File: src/rtl/dino_pkg.sv
// Shared dino definitions: motion state enum and default geometry/physics constants
// reused by the jump controller, collision logic and renderer.
package dino_pkg;

   typedef enum logic [2:0] {
      GROUND = 3'd0,
      DUCK   = 3'd1,
      RISE   = 3'd2,
      FALL   = 3'd3,
      DEAD   = 3'd4
   } dino_state_e;

   localparam int DINO_Y_W       = 10;
   localparam int DINO_GROUND_Y  = 200;
   localparam int DINO_JUMP_V0   = 12;
   localparam int DINO_GRAVITY   = 1;
   localparam int DINO_MAX_FALL  = 12;
   localparam int DINO_BUF_TICKS = 4;

   function automatic logic is_airborne(dino_state_e s);
      return (s == RISE) || (s == FALL);
   endfunction

endpackage

File: src/rtl/dino_jump_ctrl_if.sv
// Control/status bundle between the game logic (master) and the dino jump controller (slave).
interface dino_jump_ctrl_if
   import dino_pkg::*;
#(
   parameter int Y_W = DINO_Y_W
);
   logic           tick;
   logic           jump_btn;
   logic           duck_btn;
   logic           is_dead;
   logic           is_paused;
   logic           restart;
   logic [Y_W-1:0] dino_y;
   logic           airborne;
   logic           on_ground;
   logic           ducking;

   modport master (
      output tick, jump_btn, duck_btn, is_dead, is_paused, restart,
      input  dino_y, airborne, on_ground, ducking
   );

   modport slave (
      input  tick, jump_btn, duck_btn, is_dead, is_paused, restart,
      output dino_y, airborne, on_ground, ducking
   );
endinterface

File: src/rtl/dino_edge_pend.sv
// Rising-edge detector with a pending latch: an edge is usable in the clk it occurs
// and is remembered until consumed or dropped.
module dino_edge_pend (
   input  logic clk,
   input  logic rst,
   input  logic btn,
   input  logic consume,
   input  logic drop,
   output logic pend
);
   logic btn_q, btn_d;
   logic pend_q, pend_d;
   logic edge_w;

   always_comb begin
      btn_d  = btn;
      edge_w = btn & ~btn_q;
      pend   = pend_q | edge_w;
      pend_d = (consume | drop) ? 1'b0 : pend;
   end

   always_ff @(posedge clk or negedge rst) begin
      if (!rst) begin
         btn_q  <= 1'b0;
         pend_q <= 1'b0;
      end else begin
         btn_q  <= btn_d;
         pend_q <= pend_d;
      end
   end
endmodule

File: src/rtl/dino_jump_ctrl.sv
// Dino vertical-motion sequencer: tick-stepped jump trajectory and ground/air/duck flags.
// Optional DINO_JUMP_BUFFER_EN keeps a jump pressed just before landing for the next tick.
module dino_jump_ctrl
   import dino_pkg::*;
#(
   parameter int Y_W      = DINO_Y_W,
   parameter int GROUND_Y = DINO_GROUND_Y,
   parameter int JUMP_V0  = DINO_JUMP_V0,
   parameter int GRAVITY  = DINO_GRAVITY,
   parameter int MAX_FALL = DINO_MAX_FALL
`ifdef DINO_JUMP_BUFFER_EN
  ,parameter int BUF_TICKS = DINO_BUF_TICKS
`endif
) (
   input logic             clk,
   input logic             rst,
   dino_jump_ctrl_if.slave bus
);
   localparam logic [Y_W-1:0] GROUND_V = Y_W'(GROUND_Y);
   localparam logic [Y_W-1:0] V0_V     = Y_W'(JUMP_V0);
   localparam logic [Y_W-1:0] GRAV_V   = Y_W'(GRAVITY);
   localparam logic [Y_W-1:0] MAXF_V   = Y_W'(MAX_FALL);

   dino_state_e    state_q, state_d;
   logic [Y_W-1:0] y_q, y_d;
   logic [Y_W-1:0] vel_q, vel_d;
   logic           airborne_q, airborne_d;
   logic           on_ground_q, on_ground_d;
   logic           ducking_q, ducking_d;

   logic           jump_pend;
   logic           consume;
   logic           drop;

   logic [Y_W-1:0] launch_y, rise_y, vel_dec, vel_inc, vel_fall;
   logic [Y_W:0]   fall_sum;
   logic           rise_done;
   logic           land;

   dino_edge_pend u_jump_pend (
      .clk     (clk),
      .rst     (rst),
      .btn     (bus.jump_btn),
      .consume (consume),
      .drop    (drop),
      .pend    (jump_pend)
   );

   // Upward moves saturate at row 0; downward moves clamp onto the ground row.
   assign launch_y  = (y_q > V0_V)  ? (y_q - V0_V)  : '0;
   assign rise_y    = (y_q > vel_q) ? (y_q - vel_q) : '0;
   assign vel_dec   = vel_q - GRAV_V;
   assign rise_done = ({1'b0, vel_q} <= ({1'b0, GRAV_V} + {1'b0, GRAV_V}));
   assign vel_inc   = vel_q + GRAV_V;
   assign vel_fall  = (vel_inc > MAXF_V) ? MAXF_V : vel_inc;
   assign fall_sum  = {1'b0, y_q} + {1'b0, vel_fall};
   assign land      = (fall_sum >= {1'b0, GROUND_V});

   always_comb begin
      state_d = state_q;
      y_d     = y_q;
      vel_d   = vel_q;
      consume = 1'b0;

      if ((state_q == DEAD) && bus.restart) begin
         state_d = GROUND;
         y_d     = GROUND_V;
         vel_d   = '0;
      end else if (bus.tick && !bus.is_paused) begin
         if (bus.is_dead) begin
            state_d = DEAD;
         end else begin
            unique case (state_q)
               GROUND, DUCK: begin
                  if (jump_pend) begin
                     consume = 1'b1;
                     state_d = RISE;
                     vel_d   = V0_V;
                     y_d     = launch_y;
                  end else if ((state_q == GROUND) && bus.duck_btn) begin
                     state_d = DUCK;
                  end else if ((state_q == DUCK) && !bus.duck_btn) begin
                     state_d = GROUND;
                  end
               end
               RISE: begin
                  y_d = rise_y;
                  if (rise_done) begin
                     state_d = FALL;
                     vel_d   = '0;
                  end else begin
                     vel_d = vel_dec;
                  end
               end
               FALL: begin
                  vel_d = vel_fall;
                  if (land) begin
                     y_d     = GROUND_V;
                     state_d = bus.duck_btn ? DUCK : GROUND;
                  end else begin
                     y_d = fall_sum[Y_W-1:0];
                  end
               end
               default: begin
                  state_d = state_q;
               end
            endcase
         end
      end

      // Jump edges are only worth keeping where a later tick can launch them.
`ifdef DINO_JUMP_BUFFER_EN
      drop = bus.is_paused || (state_q == RISE) || (state_q == DEAD) ||
             ((state_q == FALL) &&
              ((32'(y_q) + 32'(BUF_TICKS * MAX_FALL)) < 32'(GROUND_Y)));
`else
      drop = bus.is_paused || (state_q == RISE) || (state_q == FALL) || (state_q == DEAD);
`endif

      airborne_d  = is_airborne(state_d);
      on_ground_d = (state_d == GROUND) || (state_d == DUCK);
      ducking_d   = (state_d == DUCK);
   end

   always_ff @(posedge clk or negedge rst) begin
      if (!rst) begin
         state_q     <= GROUND;
         y_q         <= GROUND_V;
         vel_q       <= '0;
         airborne_q  <= 1'b0;
         on_ground_q <= 1'b1;
         ducking_q   <= 1'b0;
      end else begin
         state_q     <= state_d;
         y_q         <= y_d;
         vel_q       <= vel_d;
         airborne_q  <= airborne_d;
         on_ground_q <= on_ground_d;
         ducking_q   <= ducking_d;
      end
   end

   assign bus.dino_y    = y_q;
   assign bus.airborne  = airborne_q;
   assign bus.on_ground = on_ground_q;
   assign bus.ducking   = ducking_q;
endmodule

File: src/flat_wrapper.sv
// flat-port wrapper written by rule: the top's interface ports become plain ports
module dino_jump_ctrl_flat import dino_pkg::*;
#(
   parameter int Y_W      = DINO_Y_W,
   parameter int GROUND_Y = DINO_GROUND_Y,
   parameter int JUMP_V0  = DINO_JUMP_V0,
   parameter int GRAVITY  = DINO_GRAVITY,
   parameter int MAX_FALL = DINO_MAX_FALL

)
  (clk, rst, bus_tick, bus_jump_btn, bus_duck_btn, bus_is_dead, bus_is_paused, bus_restart, bus_dino_y, bus_airborne, bus_on_ground, bus_ducking);
  dino_jump_ctrl_if #(.Y_W(Y_W)) bus_i ();
  input logic clk;
  input logic rst;
  input wire logic [$bits(bus_i.tick)-1:0] bus_tick;
  input wire logic [$bits(bus_i.jump_btn)-1:0] bus_jump_btn;
  input wire logic [$bits(bus_i.duck_btn)-1:0] bus_duck_btn;
  input wire logic [$bits(bus_i.is_dead)-1:0] bus_is_dead;
  input wire logic [$bits(bus_i.is_paused)-1:0] bus_is_paused;
  input wire logic [$bits(bus_i.restart)-1:0] bus_restart;
  output wire logic [$bits(bus_i.dino_y)-1:0] bus_dino_y;
  output wire logic [$bits(bus_i.airborne)-1:0] bus_airborne;
  output wire logic [$bits(bus_i.on_ground)-1:0] bus_on_ground;
  output wire logic [$bits(bus_i.ducking)-1:0] bus_ducking;
  assign bus_i.tick = bus_tick;
  assign bus_i.jump_btn = bus_jump_btn;
  assign bus_i.duck_btn = bus_duck_btn;
  assign bus_i.is_dead = bus_is_dead;
  assign bus_i.is_paused = bus_is_paused;
  assign bus_i.restart = bus_restart;
  assign bus_dino_y = bus_i.dino_y;
  assign bus_airborne = bus_i.airborne;
  assign bus_on_ground = bus_i.on_ground;
  assign bus_ducking = bus_i.ducking;
  dino_jump_ctrl #(.Y_W(Y_W), .GROUND_Y(GROUND_Y), .JUMP_V0(JUMP_V0), .GRAVITY(GRAVITY), .MAX_FALL(MAX_FALL)) u_core (.clk(clk), .rst(rst), .bus(bus_i));
endmodule
File: config.mk
export PLATFORM = asap7
export DESIGN_NAME = dino_jump_ctrl_flat
export DESIGN_NICKNAME = d
export VERILOG_FILES = /design/src/rtl/dino_pkg.sv /design/src/rtl/dino_jump_ctrl_if.sv /design/src/rtl/dino_edge_pend.sv /design/src/rtl/dino_jump_ctrl.sv /design/src/flat_wrapper.sv
export SDC_FILE = /design/constraint.sdc
export NUM_CORES = 1
export LEC_CHECK = 0
export BUFFER_PORTS_ARGS = -buffer_cell BUFx2_ASAP7_75t_R
export CAP_MARGIN = 20
export CORE_ASPECT_RATIO = 1.25
export CORE_MARGIN = 1.5
export CORE_UTILIZATION = 46
export CORNER = TC
export DETAILED_ROUTE_END_ITERATION = 8
export PLACE_DENSITY_LB_ADDON = 0.1
export REMOVE_ABC_BUFFERS = 1
export SYNTH_ARGS = -nofsm -noshare
export SYNTH_HDL_FRONTEND = slang
export SYNTH_SLANG_ARGS = --single-unit
File: constraint.sdc
# times in ps, capacitances in fF
create_clock -name clk -period 820 [get_ports clk]
set_input_delay 41 -clock clk [delete_from_list [all_inputs] [get_ports clk]]
set_output_delay 41 -clock clk [all_outputs]
set_load 10 [all_outputs]
**Word-level counts from Yosys, hierarchy flattened**

Index checks and enable logic that the tools add are counted.
W data, S select, Z words.

- ROM bits: 0
- Flip-flop bits (word level): 28
- Bits in writable memories: 0
- Input port bits: 8
- Output and inout bits: 13
- Memories: 0
- Latch bits: 0

- Equal/unequal tests: 9
- Bitwise logic cells: 4
- Muxes and demuxes: 31
- $mul: 0
- Shift-type cells: 0
- Divide/modulo/power cells: 0
- Reductions and logical operators: 17
- Add/subtract/negate cells: 5
- Magnitude comparators: 5

Operator list:

| cell | count |
|---|---|
| $mux W10 | 13 |
| $pmux W10 S3 | 2 |
| $mux W3 | 8 |
| $gt A10 B4 Y1 const B | 2 |
| $eq A3 B2 Y1 const B | 4 |
| $add A10 B10 Y11 | 1 |
| $ge A11 B8 Y1 const B | 1 |
| $add A10 B1 Y10 const B | 1 |
| $gt A10 B10 Y1 | 1 |
| $le A10 B2 Y1 const B | 1 |
| $sub A10 B1 Y10 const B | 1 |
| $sub A10 B10 Y10 | 1 |
| $sub A10 B4 Y10 const B | 1 |
| $pmux W3 S3 | 1 |
| $mux W1 | 7 |
| $eq A3 B1 Y1 const B | 2 |
| $logic_not A3 Y1 | 2 |
| $logic_or A1 B1 Y1 | 5 |
| $logic_and A1 B1 Y1 | 4 |
| $reduce_and A4 Y1 | 1 |
| $reduce_bool A4 Y1 | 1 |
| $eq A3 B3 Y1 const B | 1 |
| $ne A3 B1 Y1 const B | 1 |
| $logic_not A1 Y1 | 2 |
| other kinds (6) | 7 |

**Longest topological paths before layout**

Gate-level depths: netlist of the first run.

- Depth after elaboration: 12
- Depth in mapped cells: 18
- Gate-level depth less buffers: 17

**By module**

A second synthesis of the first run with hierarchy kept.

- Cells, all modules: 329
- Area, all modules: 41.538 um^2

Modules (own cells, without submodules):

| module | cells an instance | times used | area each (um^2) |
|---|---|---|---|
| dino_jump_ctrl | 323 | 1 | 40.328 |
| dino_edge_pend | 6 | 1 | 1.210 |

**Worst setup path before layout of the first run**

Ideal clock, no wire load.

- Kind: register to register
- Start point: register u_core.vel_q[0]
- End point: register u_core.ducking_q, in the netlist u_core.bus.ducking
- Stages on the path, launching flop included: 19
- Library setup time: 18.9 ps
- Clock period less this slack: 545.5 ps
- Slack: 274.5 ps
- Data arrival time: 526.6 ps
- Cell sequence: DFFASRHQNx1 -> BUFx2 -> OR4x1 -> NOR3x1 -> AO21x1 -> NAND2x1 -> OR2x2 -> FAx1 -> INVx2 -> FAx1 -> XNOR2x2 -> INVx1 -> OA21x2 -> OR2x2 -> AO221x2 -> AO31x2 -> OA211x2 -> BUFx6f -> AND3x4

- Longest elaborated chain between the ends: 11

RTL lines:

| element | RTL line | RTL |
|---|---|---|
| start: declaration | dino_jump_ctrl.sv:26 | `logic [Y_W-1:0] vel_q, vel_d;` |
| start signal: assignment | dino_jump_ctrl.sv:136 | `vel_q <= vel_d;` |
| $add A10 B1 Y10 | dino_jump_ctrl.sv:54 | `assign vel_inc = vel_q + GRAV_V;` |
| $gt A10 B4 Y1 | dino_jump_ctrl.sv:55 | `assign vel_fall = (vel_inc > MAXF_V) ? MAXF_V : vel_inc;` |
| $mux W10 | dino_jump_ctrl.sv:55 |  |
| $add A10 B10 Y11 | dino_jump_ctrl.sv:56 | `assign fall_sum = {1'b0, y_q} + {1'b0, vel_fall};` |
| $ge A11 B8 Y1 | dino_jump_ctrl.sv:57 | `assign land = (fall_sum >= {1'b0, GROUND_V});` |
| $mux W3 | dino_jump_ctrl.sv:97 | `if (land) begin` |
| $pmux W3 S3 (*) | dino_jump_ctrl.sv:73 | `unique case (state_q)` |
| $mux W3 (*) | dino_jump_ctrl.sv:70 | `if (bus.is_dead) begin` |
| $mux W3 (*) | dino_jump_ctrl.sv:69 | `end else if (bus.tick && !bus.is_paused) begin` |
| $mux W3 (*) | dino_jump_ctrl.sv:65 | `if ((state_q == DEAD) && bus.restart) begin` |
| net u_core.state_d[0] | dino_jump_ctrl.sv:24 | `dino_state_e state_q, state_d;` |
| $eq A3 B1 Y1 (*) | dino_jump_ctrl.sv:122 | `ducking_d = (state_d == DUCK);` |
| net u_core.ducking_d | dino_jump_ctrl.sv:29 | `logic ducking_q, ducking_d;` |
| end signal: assignment | dino_jump_ctrl.sv:139 | `ducking_q <= ducking_d;` |
| end: declaration | dino_jump_ctrl.sv:29 |  |

The timed path passes the listed nets; every way through them passes the cells marked *.
A chain may end at the register's enable or synchronous reset.

**Worst setup path in the final report of the first run**

- Start point: register u_core.vel_q[0]
- End point: register u_core.ducking_q, in the netlist u_core.bus.ducking

- Longest elaborated chain between the ends: 11

RTL lines:

| element | RTL line |
|---|---|
| $add A10 B1 Y10 | dino_jump_ctrl.sv:54 |
| $gt A10 B4 Y1 | dino_jump_ctrl.sv:55 |
| $mux W10 | dino_jump_ctrl.sv:55 |
| $add A10 B10 Y11 | dino_jump_ctrl.sv:56 |
| $ge A11 B8 Y1 | dino_jump_ctrl.sv:57 |
| $mux W3 | dino_jump_ctrl.sv:97 |
| $pmux W3 S3 (*) | dino_jump_ctrl.sv:73 |
| $mux W3 (*) | dino_jump_ctrl.sv:70 |
| $mux W3 (*) | dino_jump_ctrl.sv:69 |
| $mux W3 (*) | dino_jump_ctrl.sv:65 |
| $eq A3 B1 Y1 (*) | dino_jump_ctrl.sv:122 |
| net u_core.ducking_d | dino_jump_ctrl.sv:29 |

Marks and branches as above.

==> results of run 1 <==
-- area by class of cell --
class | count | area (um2) | area share
Tap cell | 78 | 2.27 | 0.0489
Multi-Input combinational cell | 257 | 28.7 | 0.617
Inverter | 41 | 1.84 | 0.0395
Clock buffer | 3 | 0.219 | 0.00470
Timing Repair Buffer | 23 | 1.68 | 0.0360
Tie cell | 28 | 1.22 | 0.0263
Sequential cell | 28 | 10.6 | 0.228
-- worst paths after layout --
kind / slack, ps / cells past startpoint / from / to
worst max-delay path: 228 / 16 / u_core.vel_q[0]$_DFFE_PN0P_ / u_core.bus.ducking$_DFF_PN0_
worst min-delay path: 6 / 3 / bus_is_paused / u_core.u_jump_pend.pend_q$_DFF_PN0_
worst max register to register: 228 / 16 / u_core.vel_q[0]$_DFFE_PN0P_ / u_core.bus.ducking$_DFF_PN0_
worst min register to register: 81 / 1 / u_core.bus.dino_y[9]$_DFFE_PN0P_ / u_core.bus.dino_y[9]$_DFFE_PN0P_
max in group asynchronous: 730 / 2 / rst / u_core.bus.dino_y[3]$_DFFE_PN1P_
min in group asynchronous: 12 / 2 / rst / u_core.bus.dino_y[8]$_DFFE_PN0P_
-- flip-flops by register name, indices dropped and copies added, names as in the netlist --
register / count
u_core.u_jump_pend.btn_q: 1
u_core.bus.airborne: 1
u_core.vel_q: 10
u_core.bus.dino_y: 10
u_core.bus.ducking: 1
u_core.bus.on_ground: 1
u_core.u_jump_pend.pend_q: 1
u_core.state_q: 3
-- power by group --
group          internal, uW  total, uW  switching, uW
combinational           140        286            146
sequential             54.7       93.9           39.2
clock                  3.86       16.2           12.3
-- logic make-up (layout without fill, tap and decap cells) --
logic type,count (synthesis),in the layout,share of synthesized area
and+or+nand+nor,129,129,0.282
AOI/OAI and AO/OA,96,96,0.263
buffers and inverters,62,67,0.0866
DFF,28,28,0.246
xor gates and xnor gates,24,24,0.0893
adders and majority gates,8,8,0.0311
other,1,28,0.00102
-- layer usage --
| layer | vias to the layer above | routed length [um] | share of wire |
|---|---|---|---|
| M3 | 176 | 517 | 0.55 |
| M2 | 1876 | 346 | 0.37 |
| M4 | 17 | 64 | 0.068 |
| M5 | 0 | 19 | 0.020 |
| M6 | 0 | 0 | 0 |
| M7 | - | 0 | 0 |
| M1 | 1242 | - | - |
-- through the flow --
step / instances / hold slack (ps) / utilization / power [uW]
2_1_floorplan: 354 / 14.3 / - / 341
3_3_place_gp: 452 / 49.1 / 0.507 / 380
3_5_place_dp: 452 / 49.6 / 0.507 / 380
4_1_cts: 457 / 1.34 / 0.511 / 396
5_1_grt: 458 / 3.83 / 0.512 / 413
6_report: 458 / 6.07 / 0.512 / 396
-- synth_stat cells (all sizes together) --
library cell and instances:
INV 41, AND2 30, DFFASRHQN 28, NAND2 24, BUF 21, OA21 20, AO21 17, OR3 16
AND3 15, XNOR2 15, OR2 14, AO221 13, AOI21 11, OAI21 10, OA211 9, XOR2 9
AND4 7, NOR2 7, OR4 6, AO22 5, OR5 5, FA 4, MAJ 4, NOR3 4
AOI211 2, OA22 2, OAI22 2, AO31 1, AO32 1, AOI22 1, NAND3 1, OA222 1
OA33 1, TIEHI 1
-- critical path, cell delays in order (launching register included) --
cell	delay, ps
DFFASRHQNx1	106
OR4x1	54
NOR3x1	27
AO21x1	34
NAND2x1	18
OR2x2	30
FAx1	25
INVx2	19
FAx1	26
XNOR2x2	42
INVx1	14
OA21x2	25
OR2x2	23
AO221x2	33
AO31x2	36
OA211x2	36
AND3x4	25
-- timing repair --
action,in CTS,in global routing
setup endpoints to repair,0,0
hold buffers,2,1
endpoints found under the hold margin,1,3
==> results.cfg, run 1 <==
[logic_synthesis]
syn_avg_cell_area_um2 = 0.124
synthCells = 348
synth_cell_types = 41
synth_top_area_frac = 0.246
yosys.area.top_type = DFFASRHQNx1
synth_area_leaders = DFFASRHQNx1 (25%), AND2x2 (6.1%), XNOR2x2 (5.6%), NAND2x1 (4.9%), OA21x2 (4.7%)
synth-seq-cells = 28
ys_seq_area_frac = 0.246
ys.warnings.count = 1
syn-cell-area_um2 = 43.1

[placed_design]
place_hpwl_um = 749
port_buffers = 20
place.gp.congestion = 0.557
dpl-instance-area_um2 = 46.1
place_ws_ps = 239

[floorplan]
initial_core_util = 0.474
coreArea_um2 = 91.0
fp-row-count = 39
die_area_um2 = 161
die_w_um = 11.7
ioPinCount = 21
die_y_um = 13.8

[worst_setup_path]
end_kind = flop
critPathMaxFanout = 11
arrival_ps = 631
cp.required_ps = 859
path_class = reg2reg
cp-start-kind = flop

[routing]
first_pass_iters = 4
vias = 3311
ant_nets = 0
vias_per_cell = 7.23
drt_iter0_drc = 106
route.detailed.drc = 0
wl_per_cell_um = 2.07
drt_wl_total_um = 947

[clock_tree]
clock-sinks = 28
postCtsSetupBuffers = 0
cts_tree = built
clk_latency_ps = 56
cts_buffers = 3
ctsResizeCount = 0
path_clk_slew_ps = 51
htree_levels = 1
cts.root.buffer_cell = BUFx2
clockBufferDepth = 2

[timing]
setup_viol = 0
period_needed_ps = 592
worst_slew_pin_slew_ps = 143
rsz0062_at_grt = no
slew_headroom = 0.554
fmax_mhz = 1690
worst_slack_ps = 228
clock_skew_ps = 7.67
slew_viol_final = 0
tns_ps = 0
post-route-period-util = 0.722
hold_viol = 0

[hold_path]
hp-class = in2reg

[global_route]
busiest_layer = M3
grt_overflow = 0
m2_usage = 0.153
track_usage = 0.0723
grt_pass1_vias = 3058
grt_pass1_wl_um = 1520
gr-usage-m3 = 0.164
grt_max_degree = 29
m4_usage = 0.0126

[layout]
diodes = 0
fin_area_um2 = 46.5
fill_cells = 533
nets = 394
mostFrequentLayoutCells = INVx1 (38), AND2x2 (30), DFFASRHQNx1 (28), TIEHIx1 (28), BUFx2 (26)
areaGrowthSynthToFinish_pct = 8.02
layout_commonest_cell = INVx1
drive_gt1_frac = 0.371

[power_and_ir_drop]
ir_drop_v = 0.00173
leakage_uw = 0.0352
power.density_nw_per_um2 = 8510

[outcome]
outcome = completed

[flow_run]
cap_viol_max_count = 0
Power figures use the tool's default switching activity.
==> inputs of run 2 (changes only) <==
==> constraint.sdc (replaced) <==
# times in ps, capacitances in fF
create_clock -name clk -period 480 [get_ports clk]
set_input_delay 24 -clock clk [delete_from_list [all_inputs] [get_ports clk]]
set_output_delay 24 -clock clk [all_outputs]
set_load 10 [all_outputs]
==> run 2 against run 1 <==
Effect of this change:
- power up 88%
- largest cell class unchanged
- the flow now finishes with violations (negative setup slack)
- fmax is 14% higher
- setup slack lost 270 ps
==> results.cfg, run 2 (synthesis gave the netlist of run 1 again) <==
[timing]
worst_slew_pin_slew_ps = 131
post-route-period-util = 1.08
setup_viol = 13
slew_viol_final = 0
slew_headroom = 0.589
clock_skew_ps = 8.47
rsz0062_at_grt = yes
fmax_mhz = 1930
hold_viol = 0
worst_slack_ps = -37.4
whs_ps = 3.81
tns_ps = -306
period_needed_ps = 517

[global_route]
grt_max_degree = 26
track_usage = 0.0766
grt_overflow = 0
grt_pass1_vias = 3197
grt_pass1_wl_um = 1600

[clock_tree]
cts_tree = built
clockBufferDepth = 2
clk_latency_ps = 56
clock-sinks = 28
cts.root.buffer_cell = BUFx2
path_clk_slew_ps = 54
htree_levels = 1
cts_buffers = 3

[worst_setup_path]
path_class = reg2reg
r2r_setup_slack_ps = -37
critPathMaxFanout = 8
crit_end = u_core.bus.ducking$_DFF_PN0_
cp-start-kind = flop
crit_start = u_core.vel_q[9]$_DFFE_PN0P_
rr_endpoint = u_core.bus.ducking$_DFF_PN0_
arrival_ps = 560
cp.required_ps = 523
rr_startpoint = u_core.vel_q[9]$_DFFE_PN0P_
ff2ff_path_depth = 16
end_kind = flop

[layout]
ff_latch_area_um2 = 10.6
drive_gt1_frac = 0.434
fill_cells = 558
fin_area_um2 = 50.1
areaGrowthSynthToFinish_pct = 16.3
fin_cells = 497
nets = 432
diodes = 0
multiInputGateArea_um2 = 28.8
layout_commonest_cell = INVx1
mostFrequentLayoutCells = INVx1 (37), BUFx3 (34), BUFx2 (30)

[placed_design]
place_hpwl_um = 806
dpl-instance-area_um2 = 48.7
port_buffers = 20
place_ws_ps = -44.5
dpl.cell_count = 482
place.gp.congestion = 0.566

[floorplan]
die_y_um = 13.8
ioPinCount = 21
die_w_um = 11.7
die_area_um2 = 161
initial_core_util = 0.474
coreArea_um2 = 91.0
fp-row-count = 39

[hold_path]
hp-class = in2reg

[outcome]
violations = negative setup slack
outcome = complete, but fails checks

[power_and_ir_drop]
ir_drop_v = 0.00321
leakage_uw = 0.0413
power.density_nw_per_um2 = 14800

[routing]
vias_per_cell = 6.87
vias = 3414
route.detailed.drc = 0
ant_nets = 0
drt_iter0_drc = 135
wl_per_cell_um = 2.02
drt_wl_total_um = 1000
first_pass_iters = 3

[flow_run]
cap_viol_max_count = 0
==> run 2: cell types whose count changed in the layout (fill, tap and decap cells not counted), sizes merged <==
| cell | delta |
|---|---|
| BUF | +39 |
==> run 2: worst min-delay path by stage <==
stage / from / to / slack, ps / cells past startpoint
global placement: bus_jump_btn / u_core.u_jump_pend.btn_q$_DFF_PN0_ / 32 / 1
floorplan: rst / u_core.bus.dino_y[3]$_DFFE_PN1P_ / -3 / 0
global route: bus_is_paused / u_core.u_jump_pend.pend_q$_DFF_PN0_ / 2 / 4
detailed placement: bus_jump_btn / u_core.u_jump_pend.btn_q$_DFF_PN0_ / 32 / 1
finish: bus_is_paused / u_core.u_jump_pend.pend_q$_DFF_PN0_ / 4 / 4
CTS: bus_is_paused / u_core.u_jump_pend.pend_q$_DFF_PN0_ / 3 / 4
==> run 2: worst max-delay path, cell delays in order (launching register included) <==
cell	delay [ps]
DFFASRHQNx1	77
OR4x1	52
NOR3x1	20
AO21x1	25
NAND2x1	13
OR2x2	26
FAx1	25
INVx2	17
FAx1	25
XNOR2x2	43
INVx2	10
OA21x2	23
OA21x2	20
AO221x2	34
AO31x2	33
OA211x2	35
AND3x4	25
==> run 2: power breakdown <==
group / internal, uW / switching [uW]
logic: 283 / 294
clock network: 13.5 / 22.1
registers: 93.3 / 37.2
==> run 2: per-layer routing <==
| metal | global-route usage | wire length, um | vias up |
|---|---|---|---|
| M1 | - | - | 1320 |
| M2 | 0.162 | 366 | 1934 |
| M3 | 0.177 | 560 | 149 |
| M4 | 0.0139 | 65 | 11 |
| M5 | 0.0123 | 11 | 0 |
| M6 | 0 | 0 | 0 |
| M7 | 0 | 0 | - |
==> run 2: final cells by class <==
| cell class | instances | area share |
|---|---|---|
| multi-input combinational | 257 | 0.575 |
| sequential | 28 | 0.212 |
| inverter | 41 | 0.0370 |
| tie | 28 | 0.0244 |
| timing repair buffer | 61 | 0.0986 |
| clock buffer | 4 | 0.00786 |
| tap | 78 | 0.0454 |
==> run 2: stage by stage <==
| stage | util | power, uW |
|---|---|---|
| 6_report | 0.551 | 744 |
| 3_3_place_gp | 0.536 | 696 |
| 5_1_grt | 0.551 | 773 |
| 3_5_place_dp | 0.536 | 698 |
| 4_1_cts | 0.549 | 738 |
| 2_1_floorplan | - | 582 |
==> run 2: what timing repair did <==
action | in CTS | in global routing
setup buffers | 3 | 1
cloned | 0 | 0
hold endpoints to repair | 26 | 0
pin swaps | 13 | 12
resized for setup | 2 | 1
hold buffers | 7 | 0
setup endpoints to repair | 13 | 13
==> inputs of run 3 (changes only) <==
--- a/config.mk
+++ b/config.mk
@@ -9,10 +9,11 @@
 export CAP_MARGIN = 20
 export CORE_ASPECT_RATIO = 1.25
 export CORE_MARGIN = 1.5
-export CORE_UTILIZATION = 46
+export CORE_UTILIZATION = 50
 export CORNER = TC
 export DETAILED_ROUTE_END_ITERATION = 8
 export PLACE_DENSITY_LB_ADDON = 0.1
+export RECOVER_POWER = 25
 export REMOVE_ABC_BUFFERS = 1
 export SYNTH_ARGS = -nofsm -noshare
 export SYNTH_HDL_FRONTEND = slang
==> run 3 against run 2 <==
Effect of this change:
- the flow still finishes with violations (negative setup slack)
- global-route usage up 0.47 points
- register-to-register slack worse by 3 ps
- count of clock-buffer cells in the layout unchanged
- utilization up 6.0 points
- cell area up 0.52%
- power up 2.3%
- sequential share of layout area down 0.11 points
- largest cell class unchanged
- setup slack worse by 2.5 ps
- critical path type unchanged
- die area down 6.1%
- via count up 0.70%
- largest power group unchanged
==> results.cfg, run 3 (synthesis gave the netlist of run 1 again) <==
[routing]
wl_per_cell_um = 1.96
route.detailed.drc = 0
vias_per_cell = 6.90
first_pass_iters = 3
drt_wl_total_um = 977
vias = 3438
ant_nets = 0
drt_iter0_drc = 110

[timing]
slew_viol_final = 0
period_needed_ps = 520
tns_ps = -334
worst_slew_pin_slew_ps = 109
hold_viol = 0
clock_skew_ps = 8.26
slew_headroom = 0.660
rsz0062_at_grt = yes
setup_viol = 13
worst_slack_ps = -39.9
fmax_mhz = 1920
post-route-period-util = 1.08
whs_ps = 1.26

[worst_setup_path]
cpPeakStageDelay_ps = 77
rr_endpoint = u_core.bus.ducking$_DFF_PN0_
r2r_setup_slack_ps = -40
arrival_ps = 562
cp.required_ps = 522
cp-start-kind = flop
rr_startpoint = u_core.vel_q[5]$_DFFE_PN0P_
cp_slowest_cell = DFFASRHQNx1
ff2ff_path_depth = 16
path_cells = OR4x1 -> NOR3x1 -> AO21x1 -> NAND2x1 -> OR2x2 -> FAx1 -> INVx2 -> FAx1 -> XNOR2x2 -> INVx2 -> OA21x2 -> OR2x2 -> AO221x2 -> AO31x2 -> OA211x2 -> AND3x4
end_kind = flop
critPathMaxFanout = 8
path_class = reg2reg

[global_route]
grt_max_degree = 22
track_usage = 0.0812
grt_pass1_wl_um = 1560
grt_overflow = 0
grt_pass1_vias = 3264

[clock_tree]
clk_latency_ps = 56
cts_buffers = 3
clock-sinks = 28
clockBufferDepth = 2
cts_tree = built
path_clk_slew_ps = 53
htree_levels = 1
cts.root.buffer_cell = BUFx2

[placed_design]
place.gp.congestion = 0.576
place_hpwl_um = 787
port_buffers = 20

[floorplan]
die_y_um = 13.4
fp-row-count = 37
initial_core_util = 0.522
die_w_um = 11.3
die_area_um2 = 151
coreArea_um2 = 82.5
ioPinCount = 21

[flow_run]
cap_viol_max_count = 0

[power_and_ir_drop]
p_switching_uw = 355
combPwrFrac = 0.783
power.density_nw_per_um2 = 15100
seqPwrFrac = 0.170
netSwitchingFraction = 0.467
p_clk_frac = 0.046
leakage_uw = 0.0418
ir_drop_v = 0.00291
intPower_uw = 405

[layout]
areaGrowthSynthToFinish_pct = 16.9
drive_gt1_frac = 0.441
mostFrequentLayoutCells = BUFx3 (39), INVx1 (37), AND2x2 (30), BUFx2 (30)
layout_commonest_cell = BUFx3
diodes = 0
nets = 437

[outcome]
violations = negative setup slack
outcome = complete, but fails checks

[hold_path]
hp-class = in2async
-- run 3: final cells by class --
class | count | area (um2)
clock buffers | 4 | 0.394
fillers | 480 | 32.2
inverters | 41 | 1.85
multi-input cells | 257 | 28.8
flip-flops and latches | 28 | 10.6
well taps | 74 | 2.16
tie cells | 28 | 1.22
repair buffers | 66 | 5.38
-- run 3: critical path: cells and delay by family, from the launching register on --
| family | cells | cell delay, ps |
|---|---|---|
| xor gates and xnor gates | 1 | 43 |
| DFF | 1 | 77 |
| adders and majority gates | 2 | 52 |
| buffers and inverters | 2 | 27 |
| AOI/OAI and AO/OA | 5 | 149 |
| and+or+nand+nor | 6 | 158 |
-- run 3: power by group through the flow --
| stage | Sequential, uW | Combinational [uW] | Clock [uW] |
|---|---|---|---|
| 2_1_floorplan | 151 | 431 | 0 |
| 3_3_place_gp | 133 | 571 | 0 |
| 3_5_place_dp | 133 | 572 | 0 |
| 4_1_cts | 130 | 588 | 35.7 |
| 5_1_grt | 133 | 618 | 38.6 |
| 6_report | 129 | 596 | 35.3 |
-- run 3: timing repair --
item / in CTS / in global routing
cloned: 0 / 0
pin swaps: 16 / 17
setup endpoints to repair: 13 / 13
setup buffers: 5 / 1
hold buffers: 7 / 0
hold endpoints to repair: 26 / 0
resized for setup: 1 / 1
-- run 3: routing by layer --
metal | vias to the layer above | wire length, um | global-route usage
M4 | 12 | 69 | 0.0122
M2 | 1941 | 346 | 0.169
M1 | 1329 | - | -
M6 | 0 | 0 | 0
M3 | 156 | 549 | 0.192
M7 | - | 0 | 0
M5 | 0 | 12 | 0.0144
-- run 3: worst max path at each step --
stage                                   end  slack, ps                        start
2_1_floorplan  u_core.bus.ducking$_DFF_PN0_        -70  u_core.vel_q[8]$_DFFE_PN0P_
3_3_place_gp   u_core.bus.ducking$_DFF_PN0_        -29  u_core.vel_q[5]$_DFFE_PN0P_
3_5_place_dp   u_core.bus.ducking$_DFF_PN0_        -39  u_core.vel_q[4]$_DFFE_PN0P_
4_1_cts        u_core.bus.ducking$_DFF_PN0_        -38  u_core.vel_q[9]$_DFFE_PN0P_
5_1_grt        u_core.bus.ducking$_DFF_PN0_        -58  u_core.vel_q[5]$_DFFE_PN0P_
6_report       u_core.bus.ducking$_DFF_PN0_        -40  u_core.vel_q[5]$_DFFE_PN0P_
-- run 3: through the flow --
step | power [uW] | instances | setup WS, ps | instance area (um2) | util
2_1_floorplan | 582 | 354 | -70.0 | 42.4 | -
3_3_place_gp | 703 | 482 | -29.4 | 49.0 | 0.593
3_5_place_dp | 705 | 482 | -38.7 | 49.0 | 0.593
4_1_cts | 754 | 497 | -38.2 | 50.2 | 0.609
5_1_grt | 789 | 498 | -58.1 | 50.4 | 0.610
6_report | 761 | 498 | -39.9 | 50.4 | 0.610
